## src/rtl/palabra_mayor_n.sv

```systemverilog
// palabra_mayor_n: pipelined N-input unsigned max/min selector.
// Reports the winning value, the lowest index holding it, and a tie flag.
// The tree is stored heap-style: node 0 is the root, node n has children
// 2n+1 (lower indices) and 2n+2, and the leaves occupy nodes
// ENTRADAS-1 .. 2*ENTRADAS-2 in input order.
// Optional feature macro: PALABRA_MAYOR_EMPATE_EN builds the tie-flag logic;
// when it is undefined, pm_empate is tied to 0.
module palabra_mayor_n #(
    parameter int ANCHO    = 4,
    parameter int ENTRADAS = 4,
    localparam int NIVELES = $clog2(ENTRADAS)
) (
    input  logic                      clk,
    input  logic                      reset,
    input  logic [ENTRADAS*ANCHO-1:0] pm_datos,
    input  logic                      pm_valido_in,
    input  logic                      pm_modo_min,
    output logic [ANCHO-1:0]          pm_mayor,
    output logic [NIVELES-1:0]        pm_indice,
    output logic                      pm_empate,
    output logic                      pm_valido_out
);

    localparam int NODOS = 2 * ENTRADAS - 1;

    // Node payload registers; the root (node 0) doubles as the output stage.
    logic [ANCHO-1:0]   r_val [NODOS];
    logic [NIVELES-1:0] r_idx [NODOS];
    // Valid bit and mode per tree depth; depth NIVELES is the leaf stage.
    // Mode is identical across a level, so it is carried once per depth.
    logic [NIVELES:0]   r_vld;
    logic [NIVELES:1]   r_mod;

    // Next-state values and load enables per node.
    logic [ANCHO-1:0]   w_val_next [NODOS];
    logic [NIVELES-1:0] w_idx_next [NODOS];
    logic [NODOS-1:0]   w_en;

`ifdef PALABRA_MAYOR_EMPATE_EN
    logic [NODOS-1:0]   r_tie;
    logic [NODOS-1:0]   w_tie_next;
`endif

    // Leaves: capture each input word with its fixed index.
    for (genvar gi = 0; gi < ENTRADAS; gi++) begin : g_hoja
        assign w_en[ENTRADAS-1+gi]       = pm_valido_in;
        assign w_val_next[ENTRADAS-1+gi] = pm_datos[gi*ANCHO +: ANCHO];
        assign w_idx_next[ENTRADAS-1+gi] = NIVELES'(gi);
`ifdef PALABRA_MAYOR_EMPATE_EN
        assign w_tie_next[ENTRADAS-1+gi] = 1'b0;
`endif
    end

    // Internal nodes: pairwise compare, the left (lower index) node keeps equal values.
    for (genvar gi = 0; gi < NIVELES; gi++) begin : g_nivel
        for (genvar gj = 0; gj < (1 << gi); gj++) begin : g_nodo
            localparam int N = (1 << gi) - 1 + gj;
            localparam int L = 2 * N + 1;
            localparam int R = 2 * N + 2;
            logic w_der_gana;
            assign w_der_gana    = r_mod[gi+1] ? (r_val[R] < r_val[L])
                                               : (r_val[R] > r_val[L]);
            assign w_en[N]       = r_vld[gi+1];
            assign w_val_next[N] = w_der_gana ? r_val[R] : r_val[L];
            assign w_idx_next[N] = w_der_gana ? r_idx[R] : r_idx[L];
`ifdef PALABRA_MAYOR_EMPATE_EN
            assign w_tie_next[N] = (w_der_gana ? r_tie[R] : r_tie[L])
                                 | (r_val[L] == r_val[R]);
`endif
        end
    end

    // Valid shift, per-depth mode and node payloads; payloads hold when their level is idle.
    always_ff @(posedge clk or negedge reset) begin
        if (!reset) begin
            r_vld <= '0;
            r_mod <= '0;
            for (int n = 0; n < NODOS; n++) begin
                r_val[n] <= '0;
                r_idx[n] <= '0;
            end
        end else begin
            r_vld <= {pm_valido_in, r_vld[NIVELES:1]};
            if (pm_valido_in) begin
                r_mod[NIVELES] <= pm_modo_min;
            end
            for (int d = 1; d < NIVELES; d++) begin
                if (r_vld[d+1]) begin
                    r_mod[d] <= r_mod[d+1];
                end
            end
            for (int n = 0; n < NODOS; n++) begin
                if (w_en[n]) begin
                    r_val[n] <= w_val_next[n];
                    r_idx[n] <= w_idx_next[n];
                end
            end
        end
    end

`ifdef PALABRA_MAYOR_EMPATE_EN
    // Tie flags follow the same enables as the payload.
    always_ff @(posedge clk or negedge reset) begin
        if (!reset) begin
            r_tie <= '0;
        end else begin
            for (int n = 0; n < NODOS; n++) begin
                if (w_en[n]) begin
                    r_tie[n] <= w_tie_next[n];
                end
            end
        end
    end
    assign pm_empate = r_tie[0];
`else
    assign pm_empate = 1'b0;
`endif

    assign pm_mayor      = r_val[0];
    assign pm_indice     = r_idx[0];
    assign pm_valido_out = r_vld[0];

endmodule
```

## config.mk

```make
export PLATFORM = ihp-sg13g2
export DESIGN_NAME = palabra_mayor_n
export DESIGN_NICKNAME = d
export VERILOG_FILES = /design/src/rtl/palabra_mayor_n.sv
export SDC_FILE = /design/constraint.sdc
export NUM_CORES = 1
export LEC_CHECK = 0
export ABC_AREA = 1
export CORE_MARGIN = 20
export CORE_UTILIZATION = 30
export CTS_CLUSTER_SIZE = 8
export DETAILED_ROUTE_END_ITERATION = 16
export DONT_BUFFER_PORTS = 1
export SLEW_MARGIN = 20
export SYNTH_ARGS = -nofsm -noshare
export SYNTH_HDL_FRONTEND = slang
export SYNTH_SLANG_ARGS = --single-unit
```

## constraint.sdc

```tcl
create_clock -name clk -period 1.7 [get_ports clk]
set_clock_uncertainty 0.1 [all_clocks]
set_input_delay 0.085 -clock clk [delete_from_list [all_inputs] [get_ports clk]]
set_output_delay 0.085 -clock clk [all_outputs]
set_load 0.01 [all_outputs]
```

# Word level (Yosys, flattened, before mapping)
# Index checks and enable logic that the tools add are counted.
# word_totals
wordCells	30
input_bits	20
out_inout_bits	8
reg_bits	41
# op_classes
order_cmp	6
n_mux	9
# ops
operator	count
$gt A4 B4 Y1	3
$lt A4 B4 Y1	3
$mux W4	3
$mux W1	4
$mux W2	2

# Longest topological paths before layout
# Gate-level depths: netlist (run 1).
# logic_depth
word_depth	3
depth_mapped	11
ltp_nobuf	11

# Worst setup path before layout (run 1)
# Ideal clock, no wire load.
# synth_path
kind	register to register
from	register r_val[21] (netlist name)
to	register r_idx, in the netlist pm_indice[0]
path_buffers	0
setup_time_ns	0.120
synth_period_minus_slack_ns	1.056
path_stages_with_launch	10
t_arrival_ns	0.836
setup_slack_ns	0.644
required_ns	1.480
cell_sequence	dfrbpq_1 > inv_4 > o21ai_1 > nand2_1 > nand2_2 > nand3_1 > nand2_2 > nand2b_1 > nand3_1 > nand2_1
# synth_via
elab_chain_cells	3
elab_cells_between_ends	4
classes_between	2 x order compare; 2 x mux
# synth_lines
item	line_no	source
from (decl)	27	logic [ANCHO-1:0] r_val [NODOS];
from (signal, indexed assignment)	94	r_val[n] <= w_val_next[n];
$gt A4 B4 Y1 / $lt A4 B4 Y1 (equally long branches)	62, 61	
$mux W1 (*)	61	assign w_der_gana = r_mod[gi+1] ? (r_val[R] < r_val[L])
$mux W2 (*)	65	assign w_idx_next[N] = w_der_gana ? r_idx[R] : r_idx[L];
to (signal, indexed assignment)	95	r_idx[n] <= w_idx_next[n];
to (decl)	28	logic [NIVELES-1:0] r_idx [NODOS];
# Mark *: on every way between the ends. The rest lies on a longest branch, timed or not.
# A chain may end at the register's enable or synchronous reset.

# Final worst setup path (run 1)
# layout_path
from	register r_val[21] (netlist name)
to	register r_val, in the netlist pm_mayor[3]
# layout_via
elab_chain_cells	3
elab_cells_between_ends	4
classes_between	2 x order compare; 2 x mux
# layout_lines
item	line_no	source
$gt A4 B4 Y1 / $lt A4 B4 Y1 (equally long branches)	62, 61	
$mux W1 (*)	61	
$mux W4 (*)	64	assign w_val_next[N] = w_der_gana ? r_val[R] : r_val[L];
# Marks and branches as above.

==> impl_metrics.ini, run 1 <==
[synthesis]
ys_ff_latch = 39
syn_area_per_cell_um2 = 14.02
yosysSeqAreaShare_pct = 51.24
synth_warnings = 1
ys_types = 19
netlist_instances = 266
synth_fp_nets = 286
synth.cell_area_um2 = 3729

[setup_path]
crit_type = reg2reg
crit_chain = inv_4 -> o21ai_1 -> nand2_1 -> nand2_2 -> nand3_1 -> nand2_2 -> nand2_1 -> nand3_1 -> nand2_1
start_kind = flop
path_common_cell = nand2_1
slowest_delay_ns = 0.21
required_ns = 1.71
crit_fanout = 6
cp.arrival_ns = 1.24
cp-end-kind = flop
cp_slowest_cell = dfrbpq_1

[floorplan]
nWellTaps = 0
io_pins = 28
die_width_um = 151.5
initial_core_util_pct = 31.77
rows = 28
die_area_um2 = 22950
core_um2 = 11740
die_y_um = 151.5

[layout]
drive_above_1_share_pct = 5.017
fill_cells = 771
layout.nets = 320
area_delta_synth_final_pct = 12.75
final_cells = 299
fin_area_um2 = 4204
utilization_pct = 35.82
antennaDiodeCount = 0
regArea_um2 = 1911
multi_input_area_um2 = 1564

[sta]
hold_ws_ns = 0.1776
fin_setup_tns_ns = 0
drv_fanout = 0
max_freq_mhz = 812.4
period_share_pct = 72.41
relSlewSlack_pct = 90.39
worst_slack_ns = 0.4691
worst_slew_pin_slew_ns = 0.2409
setup_viol = 0
hold_viol = 0
period_minus_slack_ns = 1.231
drv_slew = 0
rsz0062_at_grt = no

[detailed_routing]
viasPerCell = 5.639
drt-pass1-iter-count = 4
wl_per_cell_um = 21.43
drt_iter0_drc = 79
drcViolationCount = 0
drt-total-wl_um = 6409
vias = 1686
antenna_left = 0

[placed_design]
dp_cells = 257
place.gp.congestion = 0.4966
dpl_cell_area_um2 = 3663
pre_cts_slack_ns = 0.4941
io_buffers = 0
dp_hpwl_um = 4438

[global_routing]
grt_usage_pct = 3.819
grt.overflow.total = 0
grt_pass1_wl_um = 10090
antenna_found_initial = 0
grt_max_degree = 40
grt_pass1_vias = 1750

[power]
irDropWorstVdd_v = 0.005446
leakage_nw = 488.4
total_power_mw = 2.351
power.density_nw_per_um2 = 559.2

[cts]
cts.sinks = 39
cts_buffer_depth = 2
postCtsSetupBuffers = 0
clkTransAtPathRegs_ns = 0.04
cts-htree-levels = 3
cts_tree = done
cts_buffers = 9
clock_latency_ns = 0.23
cts_root_buffer = buf_4

[outcome]
outcome = complete, no violations

[hold_path]
hp-class = reg2reg

[flow_run]
maxCapViolCount = 0
-- what timing repair did --
| item | CTS | global route |
|---|---|---|
| hold buffers | 19 | 0 |
| gates resized for setup | 0 | 0 |
| endpoints found under the hold margin | 58 | 0 |
-- cells by family after synthesis --
family / count (synthesis) / share of synthesized area (%)
simple gates: 148 / 31.68
buf+inv: 40 / 6.618
flops: 39 / 51.24
compound gates: 31 / 7.543
xor+xnor: 7 / 2.725
other cells: 1 / 0.1946
-- power by group --
part	internal (mW)	switching, mW
sequential	1.43	0.0874
clock	0.196	0.207
combinational	0.179	0.253
total	1.80	0.547
-- synthesized netlist by cell type --
cell      count  area (um2)
nor2_2        1       10.89
nand2_1      83       602.4
buf_1        12       87.09
inv_1        26       141.5
xnor2_1       6       87.09
nand3_1      37       335.7
nand4_1       1       10.89
inv_2         1       7.258
nor2b_1       6       54.43
inv_4         1       10.89
dfrbpq_1     39        1911
a21oi_1       4       36.29
tielo         1       7.258
or2_1         1       9.072
o21ai_1      27       244.9
xor2_1        1       14.52
nand2_2       3       32.66
nor2_1       11       79.83
nand2b_1      5       45.36
-- sequential cells by signal, indices dropped and copies added (netlist names) --
name,cells
pm_indice,2
pm_mayor,4
r_vld,3
r_val,24
r_idx,4
r_mod,2
-- cells in the final DEF, fill, tap and decap left out, types with 3 or more instances in the layout --
cell type,Yosys,routed
a21oi_1,4,4
dfrbpq_1,39,39
o21ai_1,27,27
nor2_1,11,11
inv_1,26,27
nand2_1,83,83
nor2b_1,6,6
buf_4,0,9
dlygate4sd3_1,0,19
nand3_1,37,37
nand2_2,3,3
nand2b_1,5,5
buf_1,12,16
xnor2_1,6,6
-- area by class of cell --
| type | instances | share of cell area (%) |
|---|---|---|
| Sequential cell | 39 | 45.45 |
| Multi-Input combinational cell | 186 | 37.20 |
| Timing Repair Buffer | 35 | 10.14 |
| Inverter | 28 | 3.798 |
| Clock buffer | 9 | 3.107 |
| Tie cell | 1 | 0.1726 |
| Clock inverter | 1 | 0.1295 |
-- worst max-delay path, delay by kind of cell, from the launching register on --
kind                   cells  cell delay, ns
AOI/OAI and AO/OA          1            0.13
buffers and inverters      1            0.04
DFF                        1            0.21
and+or+nand+nor            7            0.62
-- per-layer routing --
metal	GRT usage [%]	routed length, um	vias up
Metal5	0	0	-
Metal3	6.843	3111	21
Metal1	-	-	940
Metal2	8.606	3190	725
Metal4	0	107	0
-- final timing paths --
kind	start	to	slack [ns]	depth (start not counted)
hold reg to reg	r_vld[2]$_DFF_PN0_	r_vld[1]$_DFF_PN0_	0.18	0
setup / recovery	r_val[21]$_DFFE_PN0P_	pm_mayor[3]$_DFFE_PN0P_	0.47	9
setup reg to reg	r_val[21]$_DFFE_PN0P_	pm_mayor[3]$_DFFE_PN0P_	0.47	9
max in group asynchronous	reset	r_val[8]$_DFFE_PN0P_	0.64	4
hold / removal	r_vld[2]$_DFF_PN0_	r_vld[1]$_DFF_PN0_	0.18	0
min in group asynchronous	reset	pm_mayor[3]$_DFFE_PN0P_	0.38	2
Power figures use the tool's default switching activity.
==> run 2: changes to the inputs <==
==> constraint.sdc (replaced) <==
create_clock -name clk -period 1.25 [get_ports clk]
set_clock_uncertainty 0.1 [all_clocks]
set_input_delay 0.0625 -clock clk [delete_from_list [all_inputs] [get_ports clk]]
set_output_delay 0.0625 -clock clk [all_outputs]
set_load 0.01 [all_outputs]
==> run 2 against run 1 <==
Effect of this change:
- combinational power is 43% higher
- non-clock buffer count fell by 5
- highest routed layer unchanged
- critical path depth is the same
- critical path type unchanged
- clock-buffer cell count unchanged
- sequential power is 36% higher
- core utilization increased by 0.46 points
- sequential cell count unchanged
- clock power rose by 33%
- global-route usage fell by 0.11 points
- the run now ends with max-fanout violations unresolved
==> impl_metrics.ini, run 2 (same netlist as run 1, synthesis figures left out) <==
[outcome]
outcome = finished with violations
violations = max-fanout violations

[floorplan]
nWellTaps = 0
io_pins = 28
die_area_um2 = 22950
rows = 28
die_width_um = 151.5
core_um2 = 11740
die_y_um = 151.5
initial_core_util_pct = 31.77

[setup_path]
start_kind = flop
required_ns = 1.26
cp.arrival_ns = 1.17
crit_chain = nand2_2 -> o21ai_1 -> nand2_1 -> nand2_2 -> nand3_1 -> buf_2 -> nand3_1 -> nand3_1 -> nand2_1
crit_type = reg2reg
cp_top_family = simple AND/OR/NAND/NOR gates
cp-end-kind = flop
cp_slowest_cell = dfrbpq_1
critPathBufInv = 1
path_common_cell = nand3_1
crit_fanout = 4
slowest_delay_ns = 0.23

[placed_design]
io_buffers = 0
dp_cells = 257
dp_hpwl_um = 4289
dpl_cell_area_um2 = 3663
pre_cts_slack_ns = 0.06208
place.gp.congestion = 0.4968

[layout]
final_cells = 294
layout.nets = 315
utilization_pct = 36.29
fill_cells = 766
area_delta_synth_final_pct = 14.21
largest_register = r_val
fin_area_um2 = 4258
regArea_um2 = 1912
multi_input_area_um2 = 1613
final_common_cell = nand2_1
largest_reg_flops = 24
final_cell_mix = nand2_1 (73), dfrbpq_1 (38), nand3_1 (37)
drive_above_1_share_pct = 10.54
antennaDiodeCount = 0

[cts]
cts-htree-levels = 3
clkTransAtPathRegs_ns = 0.04
clock_latency_ns = 0.23
cts_buffer_depth = 2
cts.sinks = 39
cts_root_buffer = buf_4
cts_tree = done
cts_buffers = 9

[power]
leakage_nw = 485.6
total_power_mw = 3.218
power.density_nw_per_um2 = 755.7
irDropWorstVdd_v = 0.007418

[detailed_routing]
route.metal4.wl_um = 83
drt_iter0_drc = 50
viasPerCell = 5.653
antenna_left = 0
highest_layer = Metal4
drt-pass1-iter-count = 4
drt-total-wl_um = 6266
dr_wl_metal3_um = 2939
vias = 1662
metal2_length_um = 3243
wl_per_cell_um = 21.31
drcViolationCount = 0

[flow_run]
maxCapViolCount = 0

[sta]
fin_setup_tns_ns = 0
max_freq_mhz = 862.3
worst_slack_ns = 0.09026
setup_viol = 0
period_minus_slack_ns = 1.160
drv_slew = 0
drv_fanout = 1
relSlewSlack_pct = 93.20
period_share_pct = 92.78
worst_slew_pin_slew_ns = 0.1705
hold_ws_ns = 0.1920
hold_viol = 0

[global_routing]
grt.overflow.total = 0
grt_pass1_vias = 1667
grt_usage_pct = 3.708
grt_max_degree = 40
antenna_found_initial = 0
grt_pass1_wl_um = 9741

[hold_path]
hp-class = reg2reg
run 2: changes by cell type in the layout (fill, tap and decap cells not counted):
cell,previous run,this run
buf_2,0,1
a21oi_1,4,3
nand2_1,83,73
dfrbpq_1,39,38
dfrbpq_2,0,1
nor2b_1,6,4
buf_16,0,1
buf_1,16,9
a21oi_2,0,1
nand2_2,3,13
nor2b_2,0,2
run 2: path summary, 6_finish.rpt:
| kind | from | endpoint | slack, ns | depth (start not counted) |
|---|---|---|---|---|
| min in group asynchronous | reset | r_val[13]$_DFFE_PN0P_ | 0.38 | 2 |
| max in group asynchronous | reset | r_val[10]$_DFFE_PN0P_ | 0.63 | 2 |
| min | r_idx[9]$_DFFE_PN0P_ | r_idx[9]$_DFFE_PN0P_ | 0.19 | 2 |
| max reg2reg | r_val[20]$_DFFE_PN0P_ | pm_indice[0]$_DFFE_PN0P_ | 0.09 | 9 |
| max | r_val[20]$_DFFE_PN0P_ | pm_indice[0]$_DFFE_PN0P_ | 0.09 | 9 |
| min reg2reg | r_idx[9]$_DFFE_PN0P_ | r_idx[9]$_DFFE_PN0P_ | 0.19 | 2 |
run 2: tightest hold or removal path, stage by stage, from the launching register on:
cell,delay (ns)
dfrbpq_1,0.18
inv_1,0.03
o21ai_1,0.05
run 2: power by group:
group	internal, mW	total [mW]	switching [mW]
combinational	0.263	0.618	0.355
clock	0.266	0.536	0.270
sequential	1.95	2.06	0.118
total	2.47	3.22	0.743
run 2: final cells by class:
cell class / count / area share, %
sequential: 39 / 44.91
tie: 1 / 0.1704
inverter: 28 / 3.749
clock buffer: 9 / 3.068
clock inverter: 1 / 0.1278
timing repair buffer: 30 / 10.10
multi-input combinational: 186 / 37.88
run 2: per-layer routing:
layer	vias up	global-route usage, %
Metal1	932	-
Metal2	711	8.152
Metal3	19	6.798
Metal4	0	0
Metal5	-	0
run 2: repair_timing:
action                                  in CTS  in global routing
hold buffers                                18                  2
setup buffers                                0                  1
endpoints found under the hold margin       58                 39
endpoints found under the setup margin       0                 13
gates resized for setup                      0                 14
==> run 3: changes to the inputs <==
==> constraint.sdc (replaced) <==
create_clock -name clk -period 1.3 [get_ports clk]
set_clock_uncertainty 0.1 [all_clocks]
set_input_delay 0.065 -clock clk [delete_from_list [all_inputs] [get_ports clk]]
set_output_delay 0.065 -clock clk [all_outputs]
set_load 0.01 [all_outputs]
==> run 3 against run 2 <==
Effect of this change:
- largest power group unchanged
- setup slack improved by 0.019 ns
- the run still ends with max-fanout violations unresolved
- cell count did not move
- total power fell by 4.2%
- final area down 0.81%
==> impl_metrics.ini, run 3 (same netlist as run 1, synthesis figures left out) <==
[outcome]
outcome = finished with violations
violations = max-fanout violations

[cts]
cts_buffer_depth = 2
clkTransAtPathRegs_ns = 0.04
clock_latency_ns = 0.23
cts_root_buffer = buf_4
cts-htree-levels = 3
cts_tree = done
cts_buffers = 9
cts.sinks = 39

[setup_path]
reg2reg_depth = 11
cp_slowest_cell = dfrbpq_1
crit_fanout = 6
cp.arrival_ns = 1.20
required_ns = 1.31
path_common_cell = nand2_1
start_kind = flop
crit_chain = inv_1 -> nand2_1 -> nand2_1 -> nor2_2 -> nand2_2 -> nand2_1 -> nand2_1 -> nand2_2 -> nand2_1 -> nand3_1 -> nand2_1
cp-end-kind = flop
crit_type = reg2reg
slowest_delay_ns = 0.20

[floorplan]
die_y_um = 151.5
die_width_um = 151.5
nWellTaps = 0
core_um2 = 11740
die_area_um2 = 22950
rows = 28
io_pins = 28
initial_core_util_pct = 31.77

[global_routing]
busiest_layer = Metal2
use_metal3_pct = 6.739
grt_use_metal2_pct = 8.073
grt_pass1_vias = 1626
grt_max_degree = 40
grt_usage_pct = 3.674
grt_pass1_wl_um = 9633
grt.overflow.total = 0
grt_util_metal4_pct = 0
antenna_found_initial = 0

[placed_design]
dp_hpwl_um = 4324
io_buffers = 0
dpl_cell_area_um2 = 3663
place.gp.congestion = 0.4968

[layout]
area_delta_synth_final_pct = 13.28
fin_area_um2 = 4224
fill_cells = 758
layout.nets = 315
largest_register = r_val
antennaDiodeCount = 0
drive_above_1_share_pct = 6.803
largest_reg_flops = 24
final_common_cell = nand2_1
final_cell_mix = nand2_1 (80), dfrbpq_1 (39), nand3_1 (37)

[detailed_routing]
drcViolationCount = 0
drt-pass1-iter-count = 4
vias = 1659
drt_iter0_drc = 51
drt-total-wl_um = 6291
wl_per_cell_um = 21.40
viasPerCell = 5.643
antenna_left = 0

[sta]
setup_viol = 0
hold_viol = 0
period_minus_slack_ns = 1.191
relSlewSlack_pct = 93.69
fin_setup_tns_ns = 0
period_share_pct = 91.63
max_freq_mhz = 839.5
drv_fanout = 1
drv_slew = 0
worst_slew_pin_slew_ns = 0.1581
hold_ws_ns = 0.1936

[power]
irDropWorstVdd_v = 0.007892
leakage_nw = 488.8
power.density_nw_per_um2 = 729.9

[hold_path]
whs_path_depth = 0
hp-class = reg2reg

[flow_run]
maxCapViolCount = 0
-- run 3: power by group --
part	switching [mW]	internal, mW
combinational	0.334	0.250
sequential	0.113	1.87
clock	0.261	0.256
total	0.708	2.37
-- run 3: final timing paths --
path / start / to / slack (ns)
min reg2reg: r_vld[1]$_DFF_PN0_ / r_vld[0]$_DFF_PN0_ / 0.19
min: r_vld[1]$_DFF_PN0_ / r_vld[0]$_DFF_PN0_ / 0.19
max in group asynchronous: reset / r_val[10]$_DFFE_PN0P_ / 0.68
max reg2reg: r_val[23]$_DFFE_PN0P_ / pm_mayor[1]$_DFFE_PN0P_ / 0.11
max: r_val[23]$_DFFE_PN0P_ / pm_mayor[1]$_DFFE_PN0P_ / 0.11
min in group asynchronous: reset / r_vld[0]$_DFF_PN0_ / 0.39
-- run 3: what timing repair did --
| item | CTS | global route |
|---|---|---|
| endpoints found under the setup margin | 0 | 10 |
| hold buffers | 18 | 2 |
| endpoints found under the hold margin | 58 | 39 |
| resized for setup | 0 | 3 |
| setup buffers | 0 | 1 |
-- run 3: layout make-up --
| cell class | count | area, um2 | area share, % |
|---|---|---|---|
| timing repair buffer | 30 | 435.5 | 10.31 |
| clock inverter | 1 | 5.443 | 0.1289 |
| clock buffer | 9 | 130.6 | 3.093 |
| tie | 1 | 7.258 | 0.1718 |
| inverter | 28 | 159.7 | 3.780 |
| sequential | 39 | 1911 | 45.23 |
| multi-input combinational | 186 | 1575 | 37.29 |
-- run 3: metrics by stage --
stage	utilization (%)	worst slack, ns	total power, mW	std cells
after CTS	34.88	0.08659	3.061	285
after global placement	31.22	0.1490	2.481	257
after detailed placement	31.22	0.09639	2.498	257
final	35.99	0.1089	3.083	294
after global routing	35.99	-0.0002983	3.245	294
after floorplan	-	0.2441	2.418	266
-- run 3: worst max-delay path, delay by kind of cell (launching register included) --
| kind | cells | cell delay, ns |
|---|---|---|
| AND/OR/NAND/NOR | 10 | 0.71 |
| buffers and inverters | 1 | 0.06 |
| flip-flops | 1 | 0.20 |
-- run 3: per-layer routing --
layer | part of all wire, % | wire [um]
Metal2 | 52 | 3255
Metal3 | 47 | 2969
Metal4 | 1.0 | 66
Metal5 | 0 | 0
